File: src/rtl/fetch_pc_unit_pkg.sv
// Shared definitions for the fetch/PC stage: branch kind codes, FSM states and
// default address map.
package fetch_pc_unit_pkg;

  localparam logic [31:0] DEF_RESET_PC   = 32'h0040_0000;
  localparam int unsigned DEF_IMEM_WORDS = 1024;

  typedef enum logic [3:0] {
    BR_SEQ  = 4'd0,
    BR_BEQ  = 4'd1,
    BR_BNE  = 4'd2,
    BR_BLTZ = 4'd3,
    BR_BGEZ = 4'd4,
    BR_BLEZ = 4'd5,
    BR_BGTZ = 4'd6,
    BR_J    = 4'd7,
    BR_JR   = 4'd8
  } br_kind_e;

  typedef enum logic [1:0] {
    ST_FETCH = 2'd0,
    ST_EXEC  = 2'd1,
    ST_HALT  = 2'd2
  } fetch_state_e;

  function automatic logic [31:0] branch_offset(input logic [15:0] imm16);
    return {{14{imm16[15]}}, imm16, 2'b00};
  endfunction

endpackage

File: src/rtl/fetch_pc_unit_branch_cond.sv
// Branch condition evaluation: decides whether a conditional branch is taken.
// Unconditional kinds (J/JR) and SEQ report not-taken; the top handles them.
module fetch_pc_unit_branch_cond
  import fetch_pc_unit_pkg::*;
(
  input  logic [3:0]  br_kind,
  input  logic [31:0] rs_val,
  input  logic [31:0] rt_val,
  output logic        taken
);

  logic rs_neg;
  logic rs_zero;

  assign rs_neg  = rs_val[31];
  assign rs_zero = (rs_val == 32'd0);

  always_comb begin
    taken = 1'b0;
    case (br_kind)
      BR_BEQ:  taken = (rs_val == rt_val);
      BR_BNE:  taken = (rs_val != rt_val);
      BR_BLTZ: taken = rs_neg;
      BR_BGEZ: taken = !rs_neg;
      BR_BLEZ: taken = rs_neg || rs_zero;
      BR_BGTZ: taken = !rs_neg && !rs_zero;
      default: taken = 1'b0;
    endcase
  end

endmodule

File: src/rtl/fetch_pc_unit.sv
// Program counter and instruction fetch stage: fetches one word, waits for execute
// to resolve the next PC, and halts permanently on an illegal next PC.
module fetch_pc_unit
  import fetch_pc_unit_pkg::*;
#(
  parameter logic [31:0] RESET_PC   = DEF_RESET_PC,
  parameter int unsigned IMEM_WORDS = DEF_IMEM_WORDS
) (
  input  logic        CLK,
  input  logic        reset,
  output logic [31:0] imem_addr,
  output logic        imem_req,
  input  logic        imem_ready,
  input  logic [31:0] imem_rdata,
  output logic [31:0] instr,
  output logic        instr_valid,
  input  logic        br_valid,
  input  logic [3:0]  br_kind,
  input  logic [31:0] rs_val,
  input  logic [31:0] rt_val,
  input  logic [15:0] imm16,
  input  logic [25:0] jtarget,
  output logic [31:0] pc,
  output logic        invpc,
  output logic [31:0] retired
);

  localparam logic [31:0] PC_LIMIT = RESET_PC + 32'(4 * IMEM_WORDS);

  fetch_state_e state_q, state_d;
  logic [31:0]  pc_q, pc_d;
  logic [31:0]  instr_q, instr_d;
  logic         instr_valid_q, instr_valid_d;
  logic         invpc_q, invpc_d;
  logic [31:0]  retired_q, retired_d;

  logic        taken;
  logic [31:0] p4;
  logic [31:0] bt;
  logic [31:0] npc;
  logic        npc_bad;

  fetch_pc_unit_branch_cond u_branch_cond (
    .br_kind (br_kind),
    .rs_val  (rs_val),
    .rt_val  (rt_val),
    .taken   (taken)
  );

  assign p4 = pc_q + 32'd4;
  assign bt = p4 + branch_offset(imm16);

  always_comb begin
    npc = p4;
    case (br_kind)
      BR_BEQ, BR_BNE, BR_BLTZ, BR_BGEZ, BR_BLEZ, BR_BGTZ: npc = taken ? bt : p4;
      BR_J:    npc = {p4[31:28], jtarget, 2'b00};
      BR_JR:   npc = rs_val;
      default: npc = p4;
    endcase
  end

  // A wrapped p4 (0) falls below RESET_PC and is caught by the low bound.
  assign npc_bad = (npc[1:0] != 2'b00) || (npc < RESET_PC) || (npc >= PC_LIMIT);

  always_comb begin
    state_d       = state_q;
    pc_d          = pc_q;
    instr_d       = instr_q;
    instr_valid_d = instr_valid_q;
    invpc_d       = invpc_q;
    retired_d     = retired_q;
    case (state_q)
      ST_FETCH: begin
        if (imem_ready) begin
          instr_d       = imem_rdata;
          instr_valid_d = 1'b1;
          state_d       = ST_EXEC;
        end
      end
      ST_EXEC: begin
        if (br_valid) begin
          retired_d     = retired_q + 32'd1;
          instr_valid_d = 1'b0;
          if (npc_bad) begin
            invpc_d = 1'b1;
            state_d = ST_HALT;
          end else begin
            pc_d    = npc;
            state_d = ST_FETCH;
          end
        end
      end
      default: begin
        instr_valid_d = 1'b0;
        invpc_d       = 1'b1;
        state_d       = ST_HALT;
      end
    endcase
  end

  always_ff @(posedge CLK or posedge reset) begin
    if (reset) begin
      state_q       <= ST_FETCH;
      pc_q          <= RESET_PC;
      instr_q       <= 32'd0;
      instr_valid_q <= 1'b0;
      invpc_q       <= 1'b0;
      retired_q     <= 32'd0;
    end else begin
      state_q       <= state_d;
      pc_q          <= pc_d;
      instr_q       <= instr_d;
      instr_valid_q <= instr_valid_d;
      invpc_q       <= invpc_d;
      retired_q     <= retired_d;
    end
  end

  // Request is suppressed while reset is held so nothing is fetched mid-reset.
  assign imem_req    = (state_q == ST_FETCH) && !reset;
  assign imem_addr   = pc_q;
  assign pc          = pc_q;
  assign instr       = instr_q;
  assign instr_valid = instr_valid_q;
  assign invpc       = invpc_q;
  assign retired     = retired_q;

endmodule

File: config.mk
export PLATFORM = asap7
export DESIGN_NAME = fetch_pc_unit
export DESIGN_NICKNAME = d
export VERILOG_FILES = /design/src/rtl/fetch_pc_unit_pkg.sv /design/src/rtl/fetch_pc_unit_branch_cond.sv /design/src/rtl/fetch_pc_unit.sv
export SDC_FILE = /design/constraint.sdc
export NUM_CORES = 1
export LEC_CHECK = 0
export BUFFER_PORTS_ARGS = -buffer_cell BUFx2_ASAP7_75t_R
export CORE_MARGIN = 1
export CORE_UTILIZATION = 55
export CORNER = TC
export DETAILED_ROUTE_END_ITERATION = 10
export PLACE_DENSITY = 0.8
export SYNTH_ARGS = -nofsm -noshare
export SYNTH_HDL_FRONTEND = slang
export SYNTH_SLANG_ARGS = --single-unit
File: constraint.sdc
# times in ps, capacitances in fF
create_clock -name CLK -period 820 [get_ports CLK]
set_clock_uncertainty 15 [all_clocks]
set_input_delay 82 -clock CLK [delete_from_list [all_inputs] [get_ports CLK]]
set_output_delay 82 -clock CLK [all_outputs]
set_load 10 [all_outputs]
==> flow_summary.json, run 1 <==
{
  "netlist_instances": 1200,
  "place.port_buffers": 276,
  "synthArstFlopShare_pct": 100,
  "top_level_ports": 277,
  "ctsResizeCount": 0,
  "p_seq_share_pct": 39.2,
  "clock-root-buffer": "BUFx4_ASAP7_75t_R",
  "grt_pass1_vias": 11200,
  "worst_path_dominant_cell_family": "simple AND/OR/NAND/NOR gates",
  "intPower_mw": 0.182,
  "vias_after_detailed_routing": 12500,
  "grt_max_degree": 65,
  "maxCapViolCount": 0,
  "share_clk_of_total_power_pct": 30.4,
  "route.antenna.remaining_nets": 0,
  "p_sw_share_pct": 34.7,
  "worst_slack_ps": 70.4,
  "setup_viol": 0,
  "post-route-period-util_pct": 91.4,
  "yosysWarnings": 1,
  "post_cts_setup_driven_buffer_insertion_count": 0,
  "gr_ovfl_total": 0,
  "initialDrtViolationCount": 288,
  "gr-max-usage-layer": "M2",
  "peak_supply_drop_uv": 976,
  "post-place-ws_ps": 67.8,
  "synthTopCellsByArea": "DFFASRHQNx1_ASAP7_75t_R 25%, XNOR2x2_ASAP7_75t_R 9.9%, NAND2x1_ASAP7_75t_R 5.1%",
  "power_density_nw_per_um2": 1590,
  "rr_startpoint": "imem_addr[17]$_DFFE_PP0P_",
  "worst_r2r_endpoint": "imem_addr[24]$_DFFE_PP0P_",
  "clockBufferDepth": 2,
  "holdPathStages": 2,
  "rsz_0062_raised_after_global_routing": "false",
  "crit_top_cell": "OR4x1_ASAP7_75t_R",
  "yosys_register_bits": 99,
  "reg2regPathDepth": 15,
  "report.power.total_mw": 0.278,
  "regToRegSetupSlack_ps": 70,
  "timing.critical_path.buf_inv": 1,
  "synth.yosys.seq_area_share_pct": 25.0,
  "worst-endpoint-required_ps": 866,
  "starting_density_of_the_core_pct": 56.3,
  "critical_path.max_stage_delay_ps": 94,
  "cts_tree": "built",
  "distinct_cells_synth": 48,
  "drt-pass1-iter-count": 4,
  "comb_power_share_pct": 30.4,
  "floorplan.core_area_sq_um": 267,
  "use_m4_pct": 4.61,
  "drc": 0,
  "netSwitchingPower_mw": 0.0967,
  "min_path_type": "in2reg",
  "p_leak_nw": 157,
  "tritoncts_num_sinks": 99,
  "nets": 1667,
  "max_clock_freq_mhz": 1330,
  "critPathLaunch": "imem_addr[17]$_DFFE_PP0P_",
  "finalSetupTns_ps": 0,
  "detail_route.vias_per_cell": 7.57,
  "cts_htree_levels": 3,
  "use_m3_pct": 25.5,
  "ratio_of_cells_with_drive_above_1_in_the_final_layout_pct": 45.0,
  "slew-limit-headroom_pct": 38.2,
  "run_status": "finished, final reports clean",
  "number_of_core_rows": 60,
  "overall_global_routing_resource_usage_pct": 12.7,
  "synth_area_sq_um": 150,
  "cts_inserted_buffers": 9,
  "path_clk_slew_ps": 32,
  "yosysTopAreaCellShare_pct": 25.0,
  "synthDominantAreaCellType": "DFFASRHQNx1_ASAP7_75t_R",
  "final-max-slew-violation-count": 0,
  "grt_pass1_wl_um": 5750,
  "holdPathEnd": "instr[26]$_DFFE_PP0P_",
  "antenna_cells_inserted": 0,
  "die_w_um": 18.5,
  "floorplan.die_area_sq_um": 343,
  "synth_top_flop_cell": "DFFASRHQNx1_ASAP7_75t_R",
  "synth_area_per_cell_sq_um": 0.125,
  "groute.layer.m2.usage_pct": 29.9,
  "min-delay-start": "imem_rdata[26]",
  "worstPathMaxFanout": 16,
  "postCtsHoldBufs": 0,
  "worst_pin_slew_ps": 198,
  "data_arrival_time_of_the_worst_path_ps": 796,
  "route.final.wire_length_um": 3710,
  "syn_to_final_growth_pct": 16.9,
  "route.detailed.wl_per_inst_um": 2.26,
  "worst_path_cell_with_the_longest_stage_delay": "DFFASRHQNx1_ASAP7_75t_R",
  "weighted_congestion_reported_at_the_end_of_routability_driven_placement": 0.591,
  "final.min_clock_period_ps": 750,
  "chipHeight_um": 18.5,
  "timing_hold_violations_final": 0,
  "critical_path.cell_chain": "OR4x1 -> OR4x1 -> OR4x1 -> OR3x2 -> XNOR2x1 -> OR4x1 -> AND3x1 -> AO221x1 -> OR5x1 -> OR5x1 -> OR4x1 -> OR5x1 -> NOR2x2 -> BUFx3 -> NOR2x1",
  "path_class": "reg2reg",
  "critical_path.endpoint_type": "register",
  "worst_setup_path_start_kind": "register",
  "clock_latency_ps": 69,
  "place.detailed.hpwl_um": 2990
}
## worst max-delay path by stage
stage	slack [ps]	cells after the start	endpoint
after global routing	52	15	imem_addr[24]$_DFFE_PP0P_
after detailed placement	68	16	imem_addr[11]$_DFFE_PP0P_
after global placement	73	16	imem_addr[17]$_DFFE_PP0P_
after CTS	76	15	imem_addr[24]$_DFFE_PP0P_
final	70	15	imem_addr[24]$_DFFE_PP0P_
after floorplan	113	17	imem_addr[10]$_DFFE_PP0P_
## registers in the layout, indices dropped and copies added (netlist names)
| register | flops |
|---|---|
| invpc | 1 |
| state_q | 2 |
| retired | 32 |
| instr | 32 |
| imem_addr | 32 |
## synth_stat cells, types with 10 or more instances
| cell type | instances |
|---|---|
| INVx1_ASAP7_75t_R | 136 |
| DFFASRHQNx1_ASAP7_75t_R | 99 |
| XNOR2x2_ASAP7_75t_R | 93 |
| BUFx2_ASAP7_75t_R | 92 |
| NAND2x1_ASAP7_75t_R | 88 |
| OA21x2_ASAP7_75t_R | 71 |
| OR3x1_ASAP7_75t_R | 64 |
| AND2x2_ASAP7_75t_R | 60 |
| OR4x1_ASAP7_75t_R | 57 |
| AO21x1_ASAP7_75t_R | 52 |
| NOR2x1_ASAP7_75t_R | 50 |
| AND3x1_ASAP7_75t_R | 41 |
| XOR2x2_ASAP7_75t_R | 35 |
| OA211x2_ASAP7_75t_R | 27 |
| OAI21x1_ASAP7_75t_R | 26 |
| OR2x2_ASAP7_75t_R | 26 |
| AOI21x1_ASAP7_75t_R | 23 |
| NOR3x1_ASAP7_75t_R | 18 |
| OR5x1_ASAP7_75t_R | 16 |
| AND4x1_ASAP7_75t_R | 12 |
| AO221x1_ASAP7_75t_R | 11 |
| NAND3x1_ASAP7_75t_R | 10 |
## cells by family after synthesis
kind of cell / share of synthesized area, %
adders and majority gates: 0.573
DFF: 25.0
buffers and inverters: 9.09
and+or+nand+nor: 28.4
other: 0.0291
xor gates and xnor gates: 13.8
AOI/OAI and AO/OA: 23.1
## metal layers
layer	routed length, um	share of wire [%]	vias to the layer above
M7	0	0	-
M6	0	0	0
M5	83	2.2	0
M4	565	15	117
M3	1770	48	976
M2	1290	35	6682
M1	-	-	4676
## cell type report
cell class	count	area, sq um
Clock buffer	10	1.12
Clock inverter	6	0.685
Fill cell	1533	91.4
Inverter	136	5.98
Multi-Input combinational cell	863	98.9
Sequential cell	99	37.5
Tap cell	120	3.50
Tie cell	99	4.33
Timing Repair Buffer	312	23.4
## power by group through the flow
stage	sequential, mW	combinational [mW]	clock, mW
floorplan	0.114	0.0630	0
global placement	0.113	0.0831	0
detailed placement	0.113	0.0836	0
CTS	0.109	0.0840	0.0857
global route	0.109	0.0880	0.0899
finish	0.109	0.0847	0.0846
## stage by stage
step / hold slack [ps] / cell area, sq um / instances / utilization [%]
floorplan: 38.2 / 154 / 1298 / -
global placement: 40.1 / 174 / 1629 / 65.1
detailed placement: 40.9 / 174 / 1629 / 65.1
CTS: 13.6 / 175 / 1645 / 65.8
global route: 9.26 / 175 / 1645 / 65.8
finish: 14.9 / 175 / 1645 / 65.8
## layout by cell type (no fill, tap or decap), types with 10 or more instances in the layout
cell	synthesis	final
NAND3x1_ASAP7_75t_R	10	10
OA21x2_ASAP7_75t_R	71	71
BUFx3_ASAP7_75t_R	5	34
INVx1_ASAP7_75t_R	136	135
NOR2x1_ASAP7_75t_R	50	50
OAI21x1_ASAP7_75t_R	26	26
AND2x2_ASAP7_75t_R	60	60
AO221x1_ASAP7_75t_R	11	11
XOR2x2_ASAP7_75t_R	35	35
AND3x1_ASAP7_75t_R	41	41
OR5x1_ASAP7_75t_R	16	16
XNOR2x2_ASAP7_75t_R	93	93
OR2x2_ASAP7_75t_R	26	26
BUFx2_ASAP7_75t_R	92	276
NAND2x1_ASAP7_75t_R	88	88
OA211x2_ASAP7_75t_R	27	27
AND4x1_ASAP7_75t_R	12	12
AOI21x1_ASAP7_75t_R	23	23
DFFASRHQNx1_ASAP7_75t_R	99	99
TIEHIx1_ASAP7_75t_R	1	99
NOR3x1_ASAP7_75t_R	18	18
AO21x1_ASAP7_75t_R	52	52
OR4x1_ASAP7_75t_R	57	57
OR3x1_ASAP7_75t_R	64	64
No activity file was read; power rests on OpenSTA's default activity.
==> inputs of run 2 (changes only) <==
- PLACE_DENSITY: 0.8 -> 0.93
==> run 2 against run 1 <==
Compared with the run above: combinational power about the same; sequential cell count stayed put; clock power is 3.9% higher; sequential share of layout area shrank 0.096 points; critical endpoint is now imem_addr[16]$_DFFE_PP0P_; wire length up 1.4%; critical path type unchanged.
==> flow_summary.json, run 2 (synthesis results as in run 1) <==
{
  "run_status": "finished, final reports clean",
  "floorplan.die_area_sq_um": 343,
  "gr_ovfl_total": 0,
  "timing_hold_violations_final": 0,
  "cts_htree_levels": 3,
  "maxCapViolCount": 0,
  "max_clock_freq_mhz": 1320,
  "initialDrtViolationCount": 350,
  "number_of_core_rows": 60,
  "top_level_ports": 277,
  "tritoncts_num_sinks": 99,
  "final_common_cell": "BUFx2_ASAP7_75t_R",
  "peak_supply_drop_uv": 893,
  "holdPathEnd": "instr[23]$_DFFE_PP0P_",
  "setup_viol": 0,
  "worst_path_dominant_cell_family": "simple AND/OR/NAND/NOR gates",
  "mostFrequentLayoutCells": "276 x BUFx2_ASAP7_75t_R, 135 x INVx1_ASAP7_75t_R, 99 x DFFASRHQNx1_ASAP7_75t_R, 99 x TIEHIx1_ASAP7_75t_R, 93 x XNOR2x2_ASAP7_75t_R",
  "grt_max_degree": 65,
  "min_path_type": "in2reg",
  "design_area_sq_um": 176,
  "starting_density_of_the_core_pct": 56.3,
  "postCtsHoldBufs": 0,
  "min-delay-start": "imem_rdata[23]",
  "timing.critical_path.buf_inv": 2,
  "worst_path_cell_with_the_longest_stage_delay": "DFFASRHQNx1_ASAP7_75t_R",
  "overall_global_routing_resource_usage_pct": 12.8,
  "route.final.wire_length_um": 3760,
  "p_leak_nw": 157,
  "regToRegSetupSlack_ps": 61,
  "crit_top_cell": "OR4x1_ASAP7_75t_R",
  "clockBufferDepth": 2,
  "rsz_0062_raised_after_global_routing": "false",
  "power_density_nw_per_um2": 1600,
  "nets": 1667,
  "post_cts_setup_driven_buffer_insertion_count": 0,
  "drt-pass1-iter-count": 4,
  "slew-limit-headroom_pct": 29.5,
  "rr_startpoint": "imem_addr[12]$_DFFE_PP0P_",
  "worstPathMaxFanout": 18,
  "worst_hold_slack_ps": 12.2,
  "worst_setup_path_start_kind": "register",
  "vias_after_detailed_routing": 12700,
  "cts_inserted_buffers": 9,
  "worst_r2r_endpoint": "imem_addr[16]$_DFFE_PP0P_",
  "worst_pin_slew_ps": 226,
  "finalSetupTns_ps": 0,
  "path_class": "reg2reg",
  "holdPathStages": 2,
  "reg2regPathDepth": 16,
  "route.antenna.remaining_nets": 0,
  "grt_pass1_vias": 11400,
  "data_arrival_time_of_the_worst_path_ps": 808,
  "worst-endpoint-required_ps": 869,
  "critical_path.endpoint_type": "register",
  "clock-root-buffer": "BUFx4_ASAP7_75t_R",
  "clock_latency_ps": 70,
  "post-route-period-util_pct": 92.6,
  "syn_to_final_growth_pct": 17.4,
  "floorplan.core_area_sq_um": 267,
  "critical_path.max_stage_delay_ps": 67,
  "place.port_buffers": 276,
  "critical_path.cell_chain": "OR4x1 -> OR3x1 -> BUFx3 -> OR4x1 -> XNOR2x2 -> OR4x1 -> AND2x2 -> OR4x1 -> OA211x2 -> AND3x1 -> OR5x1 -> OR4x1 -> OR5x1 -> NOR2x2 -> BUFx3 -> NOR2x1",
  "critPathLaunch": "imem_addr[12]$_DFFE_PP0P_",
  "weighted_congestion_reported_at_the_end_of_routability_driven_placement": 0.620,
  "place.detailed.hpwl_um": 3050,
  "final.min_clock_period_ps": 759,
  "route.detailed.wl_per_inst_um": 2.29,
  "cts_tree": "built",
  "path_clk_slew_ps": 35,
  "layout.filler_cells": 1339,
  "antenna_cells_inserted": 0,
  "detail_route.vias_per_cell": 7.72,
  "ratio_of_cells_with_drive_above_1_in_the_final_layout_pct": 45.0,
  "final-max-slew-violation-count": 0,
  "ctsResizeCount": 0,
  "post_dp_area_sq_um": 174,
  "drc": 0,
  "chipHeight_um": 18.5,
  "grt_pass1_wl_um": 5790,
  "final_core_utilization_pct": 66.0,
  "die_w_um": 18.5
}
[run 2: per-layer routing]
layer	up-vias	routed length (um)	global-route usage [%]
M2	6815	1220	28.5
M6	0	1	0
M4	128	584	4.67
M1	4678	-	-
M3	1078	1870	26.8
M5	2	90	2.42
M7	-	0	0
[run 2: how the worst max path moves through the flow]
stage                                           end  cells after the start
after floorplan           imem_addr[10]$_DFFE_PP0P_                     17
after global placement     imem_addr[0]$_DFFE_PP0P_                     16
after detailed placement   imem_addr[0]$_DFFE_PP0P_                     16
after CTS                 imem_addr[12]$_DFFE_PP0P_                     15
after global routing      imem_addr[12]$_DFFE_PP0P_                     15
final                     imem_addr[16]$_DFFE_PP0P_                     16
[run 2: area by class of cell]
class | instances | area [sq um] | share of cell area [%]
multi-input cells | 863 | 98.9 | 56.1
flip-flops and latches | 99 | 37.5 | 21.3
repair buffers | 312 | 23.3 | 13.2
inverters | 136 | 5.98 | 3.39
tie cells | 99 | 4.33 | 2.46
well taps | 120 | 3.50 | 1.99
clock inverters | 6 | 1.59 | 0.902
clock buffers | 10 | 1.12 | 0.637
[run 2: power breakdown]
part | internal [mW] | switching, mW
registers | 0.109 | 0
clock network | 0.0312 | 0.0568
logic | 0.0423 | 0.0425
total | 0.183 | 0.0992
[run 2: through the flow]
stage          power, mW  setup slack (ps)  std cells
6_report           0.282              60.9       1645
5_1_grt            0.290              48.6       1645
4_1_cts            0.282              69.0       1645
3_5_place_dp       0.197              61.4       1629
3_3_place_gp       0.196              66.4       1629
2_1_floorplan      0.177               113       1298
